$ cat src/rtl/mp_ram_pkg.sv
// Shared constants and helpers for the multi-port RAM array.
package mp_ram_pkg;

    localparam int unsigned NUM_PORTS_DEF = 3;
    localparam int unsigned DATA_W_DEF    = 8;
    localparam int unsigned DEPTH_DEF     = 16;
    localparam int unsigned CNT_W_DEF     = 8;

    localparam int unsigned PORT_L = 0;
    localparam int unsigned PORT_R = 1;
    localparam int unsigned PORT_M = 2;

    function automatic int unsigned clog2(input int unsigned value);
        int unsigned res;
        res = 0;
        for (int i = 0; i < 32; i++) begin
            if ((64'd1 << i) < 64'(value)) res = i + 1;
        end
        return res;
    endfunction

    // A single-word array still needs a one-bit address bus.
    function automatic int unsigned addr_width(input int unsigned depth);
        return (clog2(depth) == 0) ? 1 : clog2(depth);
    endfunction

endpackage

$ cat src/rtl/mp_ram_if.sv
// Port bundle for mp_ram_array: per-port request fields plus registered responses.
interface mp_ram_if
    import mp_ram_pkg::*;
#(
    parameter int unsigned NUM_PORTS = NUM_PORTS_DEF,
    parameter int unsigned DATA_W    = DATA_W_DEF,
    parameter int unsigned DEPTH     = DEPTH_DEF,
    parameter int unsigned CNT_W     = CNT_W_DEF
) ();

    localparam int unsigned AW = addr_width(DEPTH);

    logic [NUM_PORTS-1:0]        sel;
    logic [NUM_PORTS-1:0]        wr;
    logic [NUM_PORTS*AW-1:0]     addr;
    logic [NUM_PORTS*DATA_W-1:0] wdata;
    logic [NUM_PORTS*DATA_W-1:0] rdata;
    logic [NUM_PORTS-1:0]        rvalid;
    logic [NUM_PORTS-1:0]        wr_conflict;
    logic [CNT_W-1:0]            conflict_cnt;

    modport master (
        output sel, wr, addr, wdata,
        input  rdata, rvalid, wr_conflict, conflict_cnt
    );

    modport slave (
        input  sel, wr, addr, wdata,
        output rdata, rvalid, wr_conflict, conflict_cnt
    );

endinterface

$ cat src/rtl/mp_ram_word.sv
// One storage word with per-port write enables; lowest enabled port index wins.
module mp_ram_word
    import mp_ram_pkg::*;
#(
    parameter int unsigned NUM_PORTS = NUM_PORTS_DEF,
    parameter int unsigned DATA_W    = DATA_W_DEF
) (
    input  logic                        clk,
    input  logic                        rst,
    input  logic [NUM_PORTS-1:0]        we,
    input  logic [NUM_PORTS*DATA_W-1:0] wdata,
    output logic [DATA_W-1:0]           q
);

    logic [DATA_W-1:0] word_q, word_d;

    // Walk from highest to lowest so the lowest enabled port overrides.
    always_comb begin
        word_d = word_q;
        for (int p = NUM_PORTS - 1; p >= 0; p--) begin
            if (we[p]) word_d = wdata[p*DATA_W +: DATA_W];
        end
    end

    always_ff @(posedge clk or posedge rst) begin
        if (rst) word_q <= '0;
        else     word_q <= word_d;
    end

    assign q = word_q;

endmodule

$ cat src/rtl/mp_ram_array.sv
// Multi-port flop RAM with write priority, collision counting and registered reads.
// Define MP_RAM_WRITE_THROUGH_EN to bypass same-cycle write data to readers (else read-first).
module mp_ram_array
    import mp_ram_pkg::*;
#(
    parameter int unsigned NUM_PORTS = NUM_PORTS_DEF,
    parameter int unsigned DATA_W    = DATA_W_DEF,
    parameter int unsigned DEPTH     = DEPTH_DEF,
    parameter int unsigned CNT_W     = CNT_W_DEF
) (
    input  logic       clk,
    input  logic       rst,
    mp_ram_if.slave    bus
);

    localparam int unsigned AW = addr_width(DEPTH);
    localparam int unsigned SW = CNT_W + clog2(NUM_PORTS) + 1;

    logic [AW-1:0]     addr_p  [NUM_PORTS];
    logic [DATA_W-1:0] wdata_p [NUM_PORTS];
    logic [DATA_W-1:0] mem     [DEPTH];

    logic [NUM_PORTS-1:0] in_range;
    logic [NUM_PORTS-1:0] wr_req;
    logic [NUM_PORTS-1:0] rd_req;
    logic [NUM_PORTS-1:0] lose;

    logic [NUM_PORTS*DATA_W-1:0] rdata_q, rdata_d;
    logic [NUM_PORTS-1:0]        rvalid_q, wr_conflict_q;
    logic [CNT_W-1:0]            cnt_q, cnt_d;
    logic [SW-1:0]               cnt_sum;
    logic [DATA_W-1:0]           rd_val;

    always_comb begin
        for (int p = 0; p < NUM_PORTS; p++) begin
            addr_p[p]   = bus.addr[p*AW +: AW];
            wdata_p[p]  = bus.wdata[p*DATA_W +: DATA_W];
            in_range[p] = 32'(addr_p[p]) < DEPTH;
            wr_req[p]   = bus.sel[p] & bus.wr[p] & in_range[p];
            rd_req[p]   = bus.sel[p] & ~bus.wr[p];
        end
    end

    // A write loses when any lower-index port writes the same in-range word.
    always_comb begin
        lose = '0;
        for (int p = 1; p < NUM_PORTS; p++) begin
            for (int q = 0; q < p; q++) begin
                if (wr_req[p] && wr_req[q] && addr_p[p] == addr_p[q]) lose[p] = 1'b1;
            end
        end
    end

    for (genvar w = 0; w < DEPTH; w++) begin : g_word
        logic [NUM_PORTS-1:0] we;
        always_comb begin
            for (int p = 0; p < NUM_PORTS; p++) begin
                we[p] = wr_req[p] && (32'(addr_p[p]) == w);
            end
        end
        mp_ram_word #(
            .NUM_PORTS (NUM_PORTS),
            .DATA_W    (DATA_W)
        ) u_word (
            .clk   (clk),
            .rst   (rst),
            .we    (we),
            .wdata (bus.wdata),
            .q     (mem[w])
        );
    end

    always_comb begin
        rdata_d = rdata_q;
        rd_val  = '0;
        for (int p = 0; p < NUM_PORTS; p++) begin
            rd_val = '0;
            if (in_range[p]) rd_val = mem[addr_p[p]];
`ifdef MP_RAM_WRITE_THROUGH_EN
            for (int q = NUM_PORTS - 1; q >= 0; q--) begin
                if (wr_req[q] && addr_p[q] == addr_p[p]) rd_val = wdata_p[q];
            end
`endif
            if (rd_req[p]) rdata_d[p*DATA_W +: DATA_W] = rd_val;
        end
    end

    always_comb begin
        cnt_sum = SW'(cnt_q);
        for (int p = 0; p < NUM_PORTS; p++) begin
            cnt_sum = cnt_sum + SW'(lose[p]);
        end
        if (cnt_sum > SW'({CNT_W{1'b1}})) cnt_d = '1;
        else                              cnt_d = cnt_sum[CNT_W-1:0];
    end

    always_ff @(posedge clk or posedge rst) begin
        if (rst) begin
            rdata_q       <= '0;
            rvalid_q      <= '0;
            wr_conflict_q <= '0;
            cnt_q         <= '0;
        end else begin
            rdata_q       <= rdata_d;
            rvalid_q      <= rd_req;
            wr_conflict_q <= lose;
            cnt_q         <= cnt_d;
        end
    end

    assign bus.rdata        = rdata_q;
    assign bus.rvalid       = rvalid_q;
    assign bus.wr_conflict  = wr_conflict_q;
    assign bus.conflict_cnt = cnt_q;

endmodule
$ cat src/flat_wrapper.sv
// flat-port wrapper written by rule: the top's interface ports become plain ports
module mp_ram_array_flat import mp_ram_pkg::*;
#(
    parameter int unsigned NUM_PORTS = NUM_PORTS_DEF,
    parameter int unsigned DATA_W    = DATA_W_DEF,
    parameter int unsigned DEPTH     = DEPTH_DEF,
    parameter int unsigned CNT_W     = CNT_W_DEF
)
  (clk, rst, bus_sel, bus_wr, bus_addr, bus_wdata, bus_rdata, bus_rvalid, bus_wr_conflict, bus_conflict_cnt);
  mp_ram_if #(.NUM_PORTS(NUM_PORTS), .DATA_W(DATA_W), .DEPTH(DEPTH), .CNT_W(CNT_W)) bus_i ();
  input  logic clk;
  input  logic rst;
  input wire logic [$bits(bus_i.sel)-1:0] bus_sel;
  input wire logic [$bits(bus_i.wr)-1:0] bus_wr;
  input wire logic [$bits(bus_i.addr)-1:0] bus_addr;
  input wire logic [$bits(bus_i.wdata)-1:0] bus_wdata;
  output wire logic [$bits(bus_i.rdata)-1:0] bus_rdata;
  output wire logic [$bits(bus_i.rvalid)-1:0] bus_rvalid;
  output wire logic [$bits(bus_i.wr_conflict)-1:0] bus_wr_conflict;
  output wire logic [$bits(bus_i.conflict_cnt)-1:0] bus_conflict_cnt;
  assign bus_i.sel = bus_sel;
  assign bus_i.wr = bus_wr;
  assign bus_i.addr = bus_addr;
  assign bus_i.wdata = bus_wdata;
  assign bus_rdata = bus_i.rdata;
  assign bus_rvalid = bus_i.rvalid;
  assign bus_wr_conflict = bus_i.wr_conflict;
  assign bus_conflict_cnt = bus_i.conflict_cnt;
  mp_ram_array #(.NUM_PORTS(NUM_PORTS), .DATA_W(DATA_W), .DEPTH(DEPTH), .CNT_W(CNT_W)) u_core (.clk(clk), .rst(rst), .bus(bus_i));
endmodule
$ cat config.mk
export PLATFORM = ihp-sg13g2
export DESIGN_NAME = mp_ram_array_flat
export DESIGN_NICKNAME = d
export VERILOG_FILES = /design/src/rtl/mp_ram_pkg.sv /design/src/rtl/mp_ram_if.sv /design/src/rtl/mp_ram_word.sv /design/src/rtl/mp_ram_array.sv /design/src/flat_wrapper.sv
export SDC_FILE = /design/constraint.sdc
export NUM_CORES = 1
export LEC_CHECK = 0
export ABC_CLOCK_PERIOD_IN_PS = 5350
export BUFFER_PORTS_ARGS = -buffer_cell sg13g2_buf_2
export CAP_MARGIN = 20
export CORE_MARGIN = 24
export CORE_UTILIZATION = 66
export DETAILED_ROUTE_END_ITERATION = 7
export PLACE_DENSITY = 0.84
export SETUP_SLACK_MARGIN = 0.1
export SLEW_MARGIN = 40
export SYNTH_ARGS = -nofsm -noshare
export SYNTH_HDL_FRONTEND = slang
export SYNTH_SLANG_ARGS = --single-unit
$ cat constraint.sdc
create_clock -name clk -period 5.35 [get_ports clk]
set_input_delay 0.8025 -clock clk [delete_from_list [all_inputs] [get_ports clk]]
set_output_delay 0.8025 -clock clk [all_outputs]
set_load 0.01 [all_outputs]
==> metrics.md, run 1 <==
| Metric | Value |
|---|---|
| Status | `complete, but fails checks` |
| Failing checks | `fanout limit` |
| Die W | `~240 um` |
| Most frequent CP cell | `buf_1` |
| Via Count | `~12000` |
| Layout area overhead | `3.88%` |
| Clk buf depth | `3` |
| Antenna-violating nets left | `0` |
| Unrepaired setup endpoints after global routing | `false` |
| Synth unique cells | `38` |
| DIE HEIGHT | `240 um` |
| Final hold slack | `roughly 0.31 ns` |
| Initial DRC count | `approximately 1500` |
| Syn Nets | `1334` |
| Hold crit path type | `flop to flop` |
| N_taps | `0` |
| Gr ovfl total | `0` |
| Sequential fraction of the synthesis area | `around a third` |
| Setup violations, final | `0` |
| Critical Path AT | `just under 3 ns` |
| Rel. slew slack | `between 70% and 80%` |
| Fin crit share | `about half` |
| # rows | `50` |
| Synth Register Bits | `165` |
| Main synth FF type | `dfrbpq_1` |
| Antenna diodes | `0` |
| Ports | `between 80 and 90` |
| Most common cell in the netlist | `nand2_1` |
| Wl on Metal2 | `roughly 27000 um` |
| Postcts setup bufs | `0` |
| Fin Setup TNS | `0 ns` |
| Clock sinks | `around 170` |
| Total CTS buffers | `around 50` |
| Clock-pin slew on the worst setup and hold paths | `about 0.03 ns` |
| Critical Path RT | `between 5 and 6 ns` |
| TritonCTS clock tree | `done` |
| Placed wire-length estimate | `46900 um` |
| Largest net degree at the start of global routing | `17` |
| Final Hold Vio Count | `0` |
| Crit Path Category | `input pin to flop` |
| DR pass1 iterations | `5` |
| Synth top area cells | `dfrbpq_1 33%, mux4_1 19%, mux2_1 13%` |
| Post-synth top cells | `211 x nand2_1, 167 x mux2_1, 165 x dfrbpq_1` |
| Post-DR wirelength/cell | `approximately 44 um` |
| Antenna violations before repair | `0` |
| CP max stage delay | `between 0.5 and 0.6 ns` |
| Syn avg cell area | `about 19 sq um` |
| Max VDD drop | `between 8 and 9 mV` |
| DRC Markers | `0` |
| Nets | `between 1000 and 1500` |
| Slowest-stage cell, CP | `nor3_1` |
| Max_cap viols | `0` |
| Total GRT Usage | `between 10% and 20%` |
| Worst-path fanout max | `8` |
| Minimum clock period | `2.73 ns` |
| Crit path cell chain | `buf_2 > buf_1 > buf_1 > buf_1 > nor4_1 > nor3_1 > a22oi_1 > nand2_1` |
| Worst-Margin Slew | `about 0.69 ns` |
| Placer Congestion | `about 0.59` |
| WL Metal4 | `between 6000 and 7000 um` |
| Sequential cell area | `about 0.0081 sq mm` |
| Die area | `around 0.057 sq mm` |
| Core area | `0.0362 sq mm` |
| Max Freq | `approximately 370 MHz` |
| H-tree depth | `5` |
| Initial Util | `roughly 67%` |
| # port buffers | `80` |
| Yosys warning count | `1` |
| Worst setup SP type | `input pin` |
| Crit end category | `flop` |
| Vias in the first global route | `11000` |
| Pwr Density | `about 180 mW/mm^2` |
| Max-fanout violation count | `1` |
| Final Power | `approximately 4.6 mW` |
| Root buf cell | `buf_8` |
| WL Metal3 | `about 27000 um` |
| Leading area contributor after synthesis | `dfrbpq_1` |
| CTS Hold Bufs | `0` |
| Filler cells | `1519` |
| Layout cell share with drive strength beyond 1 | `between 10% and 20%` |
| First-pass GRT wire length | `roughly 90000 um` |
| Synth top area share | `approximately a third` |
| LEAKAGE | `between 800 and 900 nW` |
| Post-Route WL | `between 60000 and 70000 um` |
| Synthesized cell area | `~0.024 sq mm` |
| Skew-Pair Late Insertion Delay | `about 0.38 ns` |
| Post-CTS resize count | `0` |
| DR vias/cell | `approximately 8.6` |
| Worst Skew | `0.0209 ns` |
| Multi-input gate area | `approximately 0.013 sq mm` |
| Post-synthesis cell count | `between 1000 and 1500` |
| Pins Over Slew Limit | `0` |
[flip-flops by register name (all words and copies together) (netlist names)]
signal	cells
u_core.g_word.u_word.q	128
u_core.bus.wr_conflict	2
u_core.bus.conflict_cnt	8
u_core.bus.rdata	24
u_core.bus.rvalid	3
[metal layers]
| layer | track usage, % | part of all wire, % | vias up |
|---|---|---|---|
| Metal5 | 0 | 1.1 | - |
| Metal3 | 21.7 | 44 | 1038 |
| Metal1 | - | - | 5147 |
| Metal2 | 33.0 | 44 | 5693 |
| Metal4 | 1.70 | 11 | 78 |
[final timing paths]
kind / start / end / slack [ns] / cells after the start
setup / recovery: bus_addr[8] / u_core.g_word[0].u_word.q[2] / 2.62 / 8
hold / removal: u_core.bus.rdata[2] / u_core.bus.rdata[2] / 0.31 / 1
setup reg to reg: u_core.bus.conflict_cnt[6] / u_core.bus.conflict_cnt[1] / 4.09 / 6
hold reg to reg: u_core.bus.rdata[2] / u_core.bus.rdata[2] / 0.31 / 1
max in group asynchronous: rst / u_core.bus.rdata[3] / 3.52 / 6
min in group asynchronous: rst / u_core.g_word[3].u_word.q[0] / 0.86 / 2
[where the power goes]
group / internal [mW] / switching (mW)
Combinational: 0.484 / 0.389
Sequential: 2.11 / 0.276
Clock: 0.890 / 0.432
Total: 3.48 / 1.10
[worst max-delay path: cells and delay by family]
family | cells | cell delay [ns]
buffers and inverters | 4 | 1.15
and+or+nand+nor | 3 | 0.77
AOI/OAI and AO/OA | 1 | 0.25
[cells in the final DEF, fill, tap and decap left out, drive strengths merged, types with 16 or more instances in the layout]
cell type,instances
dfrbpq,165
a21oi,17
a22oi,99
nor3,53
nand3b,16
mux2,167
buf,295
inv,29
nand2b,23
o21ai,45
nand2,213
nor2,48
mux4,120
[through the flow]
stage / utilization (%) / setup WS, ns / std cells / area, sq um
after floorplan: - / 1.53 / 1290 / 24200
after global placement: 65.3 / 2.52 / 1338 / 23600
after detailed placement: 65.3 / 2.43 / 1338 / 23600
after CTS: 69.5 / 2.75 / 1392 / 25200
after global routing: 69.5 / 2.57 / 1392 / 25200
final: 69.5 / 2.62 / 1392 / 25200
[logic make-up (layout without fill, tap and decap cells)]
kind of cell	Yosys count	count (layout)	synth area share, %
AO/OA/AOI/OAI	179	179	7.74
XOR/XNOR	12	12	0.719
buffers and inverters	222	324	11.0
flip-flops	165	165	33.4
multiplexers	287	287	31.4
other	1	1	0.0300
AND/OR/NAND/NOR	424	424	15.8
[layout make-up]
type,count,area share (%)
Multi-Input combinational cell,902,53.6
Sequential cell,165,32.1
Timing Repair Buffer,246,7.67
Clock buffer,49,5.98
Inverter,24,0.534
Clock inverter,5,0.108
Tie cell,1,0.0288
No activity file was read; power rests on OpenSTA's default activity.
==> run 2, diff against run 1 <==
ABC_AREA = 1   (was unset)
ABC_CLOCK_PERIOD_IN_PS = 2600   (was 5350)
CORE_UTILIZATION = 62   (was 66)
PLACE_DENSITY = 0.8   (was 0.84)
clock period = 2.6 ns   (was 5.35 ns; I/O delays follow)
==> metrics.md, run 2 <==
| Metric | Value |
|---|---|
| Skew-Pair Late Insertion Delay | `0.38 ns (about the same)` |
| CP max stage delay | `0.41 ns (-0.14 ns)` |
| Clock-pin slew on the worst setup and hold paths | `0.03 ns (about the same)` |
| Post-CTS resize count | `0 (unchanged)` |
| Most frequent CP cell | `buf_1` |
| Status | `complete, but fails checks` |
| Post-DR wirelength/cell | `36.3 um (-18%)` |
| Pins Over Slew Limit | `0 (unchanged)` |
| LEAKAGE | `712 nW (-19%)` |
| Main synth FF type | `dfrbpq_1` |
| Most common cell in the netlist | `o21ai_1` |
| DR vias/cell | `7.72 (-10%)` |
| Max-fanout violation count | `1 (unchanged)` |
| Clock sinks | `165 (unchanged)` |
| Nets | `1841 (+28%)` |
| Antenna violations before repair | `0 (unchanged)` |
| Post-synthesis cell count | `1618 (+25%)` |
| Setup violations, final | `0 (unchanged)` |
| Vias in the first global route | `12500 (+13%)` |
| Root buf cell | `buf_8` |
| H-tree depth | `5 (unchanged)` |
| Leading cell types in the layout, fill and taps excluded | `241 x o21ai_1, 230 x nand2_1, 192 x nor2_1` |
| Leading area contributor after synthesis | `dfrbpq_1` |
| Synth Register Bits | `165 (unchanged)` |
| Layout cell share with drive strength beyond 1 | `8.83% (-3.4 points)` |
| Yosys warning count | `1 (unchanged)` |
| WL Metal4 | `8460 um (+26%)` |
| Ports | `82 (unchanged)` |
| Syn Nets | `1662 (+25%)` |
| Total GRT Usage | `15.5% (+1.8 points)` |
| Fin Setup TNS | `0 ns (unchanged)` |
| Final Hold Vio Count | `0 (unchanged)` |
| Crit. Startpoint | `bus_wr[0]` |
| TritonCTS clock tree | `done` |
| Slowest-stage cell, CP | `nor3_1` |
| Sequential fraction of the synthesis area | `38.6% (+5.2 points)` |
| Antenna-violating nets left | `0 (unchanged)` |
| Initial Util | `64.3% (-2.6 points)` |
| Postcts setup bufs | `0 (unchanged)` |
| Crit Reg-Reg Startpoint | `u_core.bus.conflict_cnt[0]` |
| Worst-path fanout max | `8 (unchanged)` |
| Min-Delay Startpoint | `bus_wdata[3]` |
| Largest net degree at the start of global routing | `17 (unchanged)` |
| Worst-Margin Slew | `0.486 ns (-0.203 ns)` |
| Unrepaired setup endpoints after global routing | `false` |
| Pwr Density | `377 mW/mm^2 (+110%)` |
| Max reg flops | `128 (unchanged)` |
| Critical Path RT | `2.85 ns (-2.74 ns)` |
| Crit Path Category | `input pin to flop` |
| Worst Skew | `0.00743 ns (-0.0135 ns)` |
| Gr ovfl total | `0 (unchanged)` |
| Post-layout util | `71.9% (+2.4 points)` |
| DIE HEIGHT | `232 um (-3.3%)` |
| Filler cells | `1571 (+3.4%)` |
| Initial DRC count | `1906 (+31%)` |
| Minimum clock period | `1.88 ns` |
| Synth unique cells | `31 (-18%)` |
| Via Count | `13900 (+16%)` |
| Fin crit share | `72.4%` |
| DR pass1 iterations | `5 (unchanged)` |
| Worst setup SP type | `input pin` |
| WL Metal3 | `31500 um (+16%)` |
| Max Freq | `between 500 and 600 MHz` |
| Clk buf depth | `3 (unchanged)` |
| Core area | `0.0326 sq mm (-10%)` |
| Hold crit path type | `input pin to flop` |
| Leading cell type in the layout, fill and taps excluded | `o21ai_1` |
| Failing checks | `fanout limit` |
| # rows | `47 (-6.0%)` |
| Syn avg cell area | `12.9 sq um (-31%)` |
| Die W | `232 um (-3.3%)` |
| Post-synth top cells | `241 x o21ai_1, 230 x nand2_1, 192 x nor2_1` |
| Top sig layer | `Metal5` |
| Layout area overhead | `11.9%` |
| Post-Route WL | `65400 um (+6.7%)` |
| Synth top area share | `38.6% (+5.2 points)` |
| DRC Markers | `0 (unchanged)` |
| Crit path cell chain | `buf_2 > nand2_2 > nor3_1 > nand2_1 > inv_1 > a221oi_1 > buf_1 > buf_1 > a22oi_1 > o21ai_1` |
| Max VDD drop | `13.1 mV (+50%)` |
| CTS Hold Bufs | `0 (unchanged)` |
| Crit end category | `flop` |
| Max_cap viols | `0 (unchanged)` |
| Critical Path AT | `2.14 ns (-0.84 ns)` |
| Antenna diodes | `0 (unchanged)` |
| Wl on Metal2 | `23900 um (-11%)` |
| Synthesized cell area | `0.0209 sq mm (-14%)` |
| First-pass GRT wire length | `94000 um (+4.6%)` |
| Rel. slew slack | `80.6% (+8.1 points)` |
| Synth top area cells | `dfrbpq_1 39%, o21ai_1 10%, a22oi_1 8.0%` |
| # port buffers | `80 (unchanged)` |
| Placed wire-length estimate | `52200 um (+11%)` |
| Placer Congestion | `0.623 (+4.7%)` |
| Total CTS buffers | `49 (unchanged)` |
| N_taps | `0 (unchanged)` |
| Die area | `0.0537 sq mm (-6.4%)` |
==> run 2: changes by cell type after synthesis, moves of 19 or more <==
cell,change
o21ai_1,+196
mux2_1,-165
nor2_1,+145
a21oi_1,+132
mux4_1,-120
inv_1,+96
a221oi_1,+78
buf_4,-58
a22oi_1,+55
buf_1,+48
buf_8,-29
nor3_2,-27
nand2_1,+19
==> run 2: power breakdown <==
part           total (mW)  switching (mW)  internal (mW)
clock                2.72           0.886           1.83
combinational        1.32           0.834          0.489
sequential           4.78           0.562           4.22
==> run 2: cell families (layout without fill, tap and decap cells) <==
family                 Yosys count  count (layout)  share of synthesized area [%]
flip-flops                     165             165                           38.6
buffers and inverters          264             446                           8.70
AND/OR/NAND/NOR                517             517                           19.1
other                            1               1                         0.0347
XOR/XNOR                        21              21                           1.46
AO/OA/AOI/OAI                  648             648                           31.9
multiplexers                     2               2                          0.173
==> run 2: per-layer routing <==
| layer | track usage [%] | vias to the layer above |
|---|---|---|
| Metal1 | - | 6207 |
| Metal5 | 0.639 | - |
| Metal2 | 33.1 | 6308 |
| Metal3 | 27.2 | 1247 |
| Metal4 | 1.87 | 141 |
==> run 2: worst paths after layout <==
kind | depth (start not counted) | slack [ns] | end
worst max register to register | 10 | 1.19 | u_core.bus.conflict_cnt[4]
min in group asynchronous | 2 | 0.32 | u_core.g_word[3].u_word.q[7]
worst min register to register | 2 | 0.31 | u_core.bus.rdata[17]
worst max-delay path | 10 | 0.72 | u_core.g_word[9].u_word.q[5]
max in group asynchronous | 5 | 1.52 | u_core.g_word[12].u_word.q[6]
worst min-delay path | 3 | 0.27 | u_core.g_word[8].u_word.q[3]
==> run 2: worst max-delay path: cells and delay by family <==
family	cells	cell delay [ns]
compound gates	3	0.31
buf+inv	4	0.58
simple gates	3	0.84
==> run 2: layout make-up <==
class                           instances  area, sq um  area share (%)
Multi-Input combinational cell       1188        11000            47.0
Sequential cell                       165         8080            34.5
Timing Repair Buffer                  268         2100            8.95
Clock buffer                           49         1500            6.42
Inverter                              124          688            2.94
Clock inverter                          5         27.2           0.116
Tie cell                                1         7.26          0.0310
==> run 2: stage by stage <==
step           power [mW]  instances  hold slack (ns)  setup WS, ns  area (sq um)
2_1_floorplan        5.35       1618            0.278         0.573         20900
3_3_place_gp         5.99       1746            0.295         0.509         21900
3_5_place_dp         6.03       1746            0.295         0.475         21900
4_1_cts              8.71       1800            0.241         0.869         23400
5_1_grt              9.06       1800            0.252         0.680         23400
6_report             8.82       1800            0.274         0.717         23400
==> run 3, diff against run 2 <==
ABC_CLOCK_PERIOD_IN_PS = 1840   (was 2600)
clock period = 1.84 ns   (was 2.6 ns; I/O delays follow)
==> metrics.md, run 3 (synthesis gave the netlist of run 2 again) <==
| Metric | Value |
|---|---|
| Status | `complete, but fails checks` |
| Leading cell type in the layout, fill and taps excluded | `o21ai_1` |
| Antenna violations before repair | `0 (unchanged)` |
| Largest net degree at the start of global routing | `17 (unchanged)` |
| Setup violations, final | `0 (unchanged)` |
| DR vias/cell | `7.61 (-1.4%)` |
| Post-CTS resize count | `0 (unchanged)` |
| DR pass1 iterations | `5 (unchanged)` |
| Hold Path Cell Cnt | `3 (unchanged)` |
| Fin crit share | `about four fifths` |
| Initial DRC count | `1753 (-8.0%)` |
| # port buffers | `80 (unchanged)` |
| Rel. slew slack | `81.3% (+0.70 points)` |
| Wl on Metal2 | `25700 um (+7.5%)` |
| # rows | `47 (unchanged)` |
| Placed cell area | `0.0227 sq mm (+3.4%)` |
| Post-Route WL | `68600 um (+4.9%)` |
| Antenna-violating nets left | `0 (unchanged)` |
| TritonCTS clock tree | `done` |
| Pins Over Slew Limit | `0 (unchanged)` |
| Hold crit path type | `input pin to flop` |
| Total GRT Usage | `16.4% (+0.82 points)` |
| WL Metal3 | `32600 um (+3.6%)` |
| WL Metal4 | `8970 um (+6.1%)` |
| Worst Skew | `0.0215 ns (+0.0140 ns)` |
| Critical Path RT | `2.11 ns (-0.74 ns)` |
| Min-Delay Startpoint | `bus_sel[2]` |
| Core area | `0.0326 sq mm (unchanged)` |
| Nets | `1924 (+4.5%)` |
| Max VDD drop | `12.0 mV (-8.4%)` |
| Crit end category | `flop` |
| Max Freq | `approximately 700 MHz` |
| Crit Reg-Reg Startpoint | `u_core.bus.conflict_cnt[0]` |
| Clk buf depth | `3 (unchanged)` |
| Leading cell types in the layout, fill and taps excluded | `241 x o21ai_1, 230 x nand2_1, 228 x buf_1` |
| FF-to-FF setup slack | `0.41 ns (-0.78 ns)` |
| Clock-pin slew on the worst setup and hold paths | `0.03 ns (about the same)` |
| Postcts setup bufs | `0 (unchanged)` |
| Crit Path Category | `input pin to flop` |
| Max reg flops | `128 (unchanged)` |
| Vias in the first global route | `13100 (+4.8%)` |
| Die area | `0.0537 sq mm (unchanged)` |
| DRC Markers | `0 (unchanged)` |
| DIE HEIGHT | `232 um (unchanged)` |
| Unrepaired setup endpoints after global routing | `false` |
| Reg2reg end | `u_core.bus.conflict_cnt[0]` |
| Die W | `232 um (unchanged)` |
| Top sig layer | `Metal5` |
| Crit. Startpoint | `bus_addr[4]` |
| Antenna diodes | `0 (unchanged)` |
| Skew-Pair Late Insertion Delay | `0.39 ns (about the same)` |
| Final Hold Vio Count | `0 (unchanged)` |
| LEAKAGE | `662 nW (-6.9%)` |
| Ports | `82 (unchanged)` |
| Placed wire-length estimate | `53900 um (+3.4%)` |
| Critical Path AT | `1.74 ns (-0.40 ns)` |
| Post-DR wirelength/cell | `36.4 um (+0.31%)` |
| Placer Congestion | `0.651 (+4.6%)` |
| CTS Hold Bufs | `0 (unchanged)` |
| Fin Setup TNS | `0 ns (unchanged)` |
| Layout area overhead | `15.5%` |
| Clock sinks | `165 (unchanged)` |
| Worst reg-to-reg path cell count | `10 (unchanged)` |
| Worst setup SP type | `input pin` |
| Pwr Density | `516 mW/mm^2 (+37%)` |
| Failing checks | `fanout limit` |
| Via Count | `14300 (+3.1%)` |
| Layout cell share with drive strength beyond 1 | `10.5% (+1.7 points)` |
| N_taps | `0 (unchanged)` |
| Root buf cell | `buf_8` |
| Worst-Margin Slew | `0.468 ns (-0.0176 ns)` |
| Final Instance Area | `0.0242 sq mm (+3.2%)` |
| Max-fanout violation count | `1 (unchanged)` |
| First-pass GRT wire length | `98600 um (+4.9%)` |
| H-tree depth | `5 (unchanged)` |
| Max_cap viols | `0 (unchanged)` |
| Gr ovfl total | `0 (unchanged)` |
| Hold EP | `u_core.bus.wr_conflict[2]` |
| Initial Util | `64.3% (unchanged)` |
| Worst-path fanout max | `7 (-1)` |
| Total CTS buffers | `49 (unchanged)` |
| Minimum clock period | `around 1.5 ns` |
[run 3: critical path, cell delays in order]
cell and delay (ns):
buf_2 0.10, xnor2_1 0.11, nand2_1 0.08, nor2_2 0.10, nand4_1 0.23, xnor2_1 0.22
nand2_2 0.11, nor2_2 0.09, nand2_2 0.07, nor2_2 0.08, nand2_2 0.06, nand2_2 0.04
nand2_2 0.10, nand2_1 0.06
[run 3: per-stage QoR]
step / power, mW / utilization, % / hold WS, ns / std cells / setup WS [ns]
after global placement: 8.44 / 69.5 / 0.293 / 1828 / 0.110
final: 12.5 / 74.2 / 0.148 / 1883 / 0.370
after floorplan: 7.55 / - / 0.278 / 1618 / 0.293
after detailed placement: 8.52 / 69.5 / 0.296 / 1829 / 0.0375
after CTS: 12.3 / 74.2 / 0.127 / 1883 / 0.434
after global routing: 12.8 / 74.2 / 0.105 / 1883 / 0.299
[run 3: how the worst max path moves through the flow]
stage and end:
4_1_cts u_core.bus.conflict_cnt[0], 2_1_floorplan u_core.bus.conflict_cnt[0], 3_5_place_dp u_core.bus.conflict_cnt[0], 3_3_place_gp u_core.bus.conflict_cnt[6], 6_report u_core.bus.conflict_cnt[0], 5_1_grt u_core.bus.conflict_cnt[0]
[run 3: where the power goes]
part           switching, mW  internal (mW)
registers              0.738           5.97
clock network           1.26           2.59
logic                   1.21          0.718
total                   3.22           9.27
[run 3: area by class of cell]
type                            count  area [sq um]
Multi-Input combinational cell   1188         11000
Fill cell                        1610          8390
Sequential cell                   165          8080
Timing Repair Buffer              351          2850
Clock buffer                       49          1500
Inverter                          124           691
Clock inverter                      5          27.2
Tie cell                            1          7.26
[run 3: metal layers]
layer	global-route usage [%]	vias up
Metal5	0.479	-
Metal4	2.43	117
Metal3	28.4	1300
Metal2	34.9	6554
Metal1	-	6364
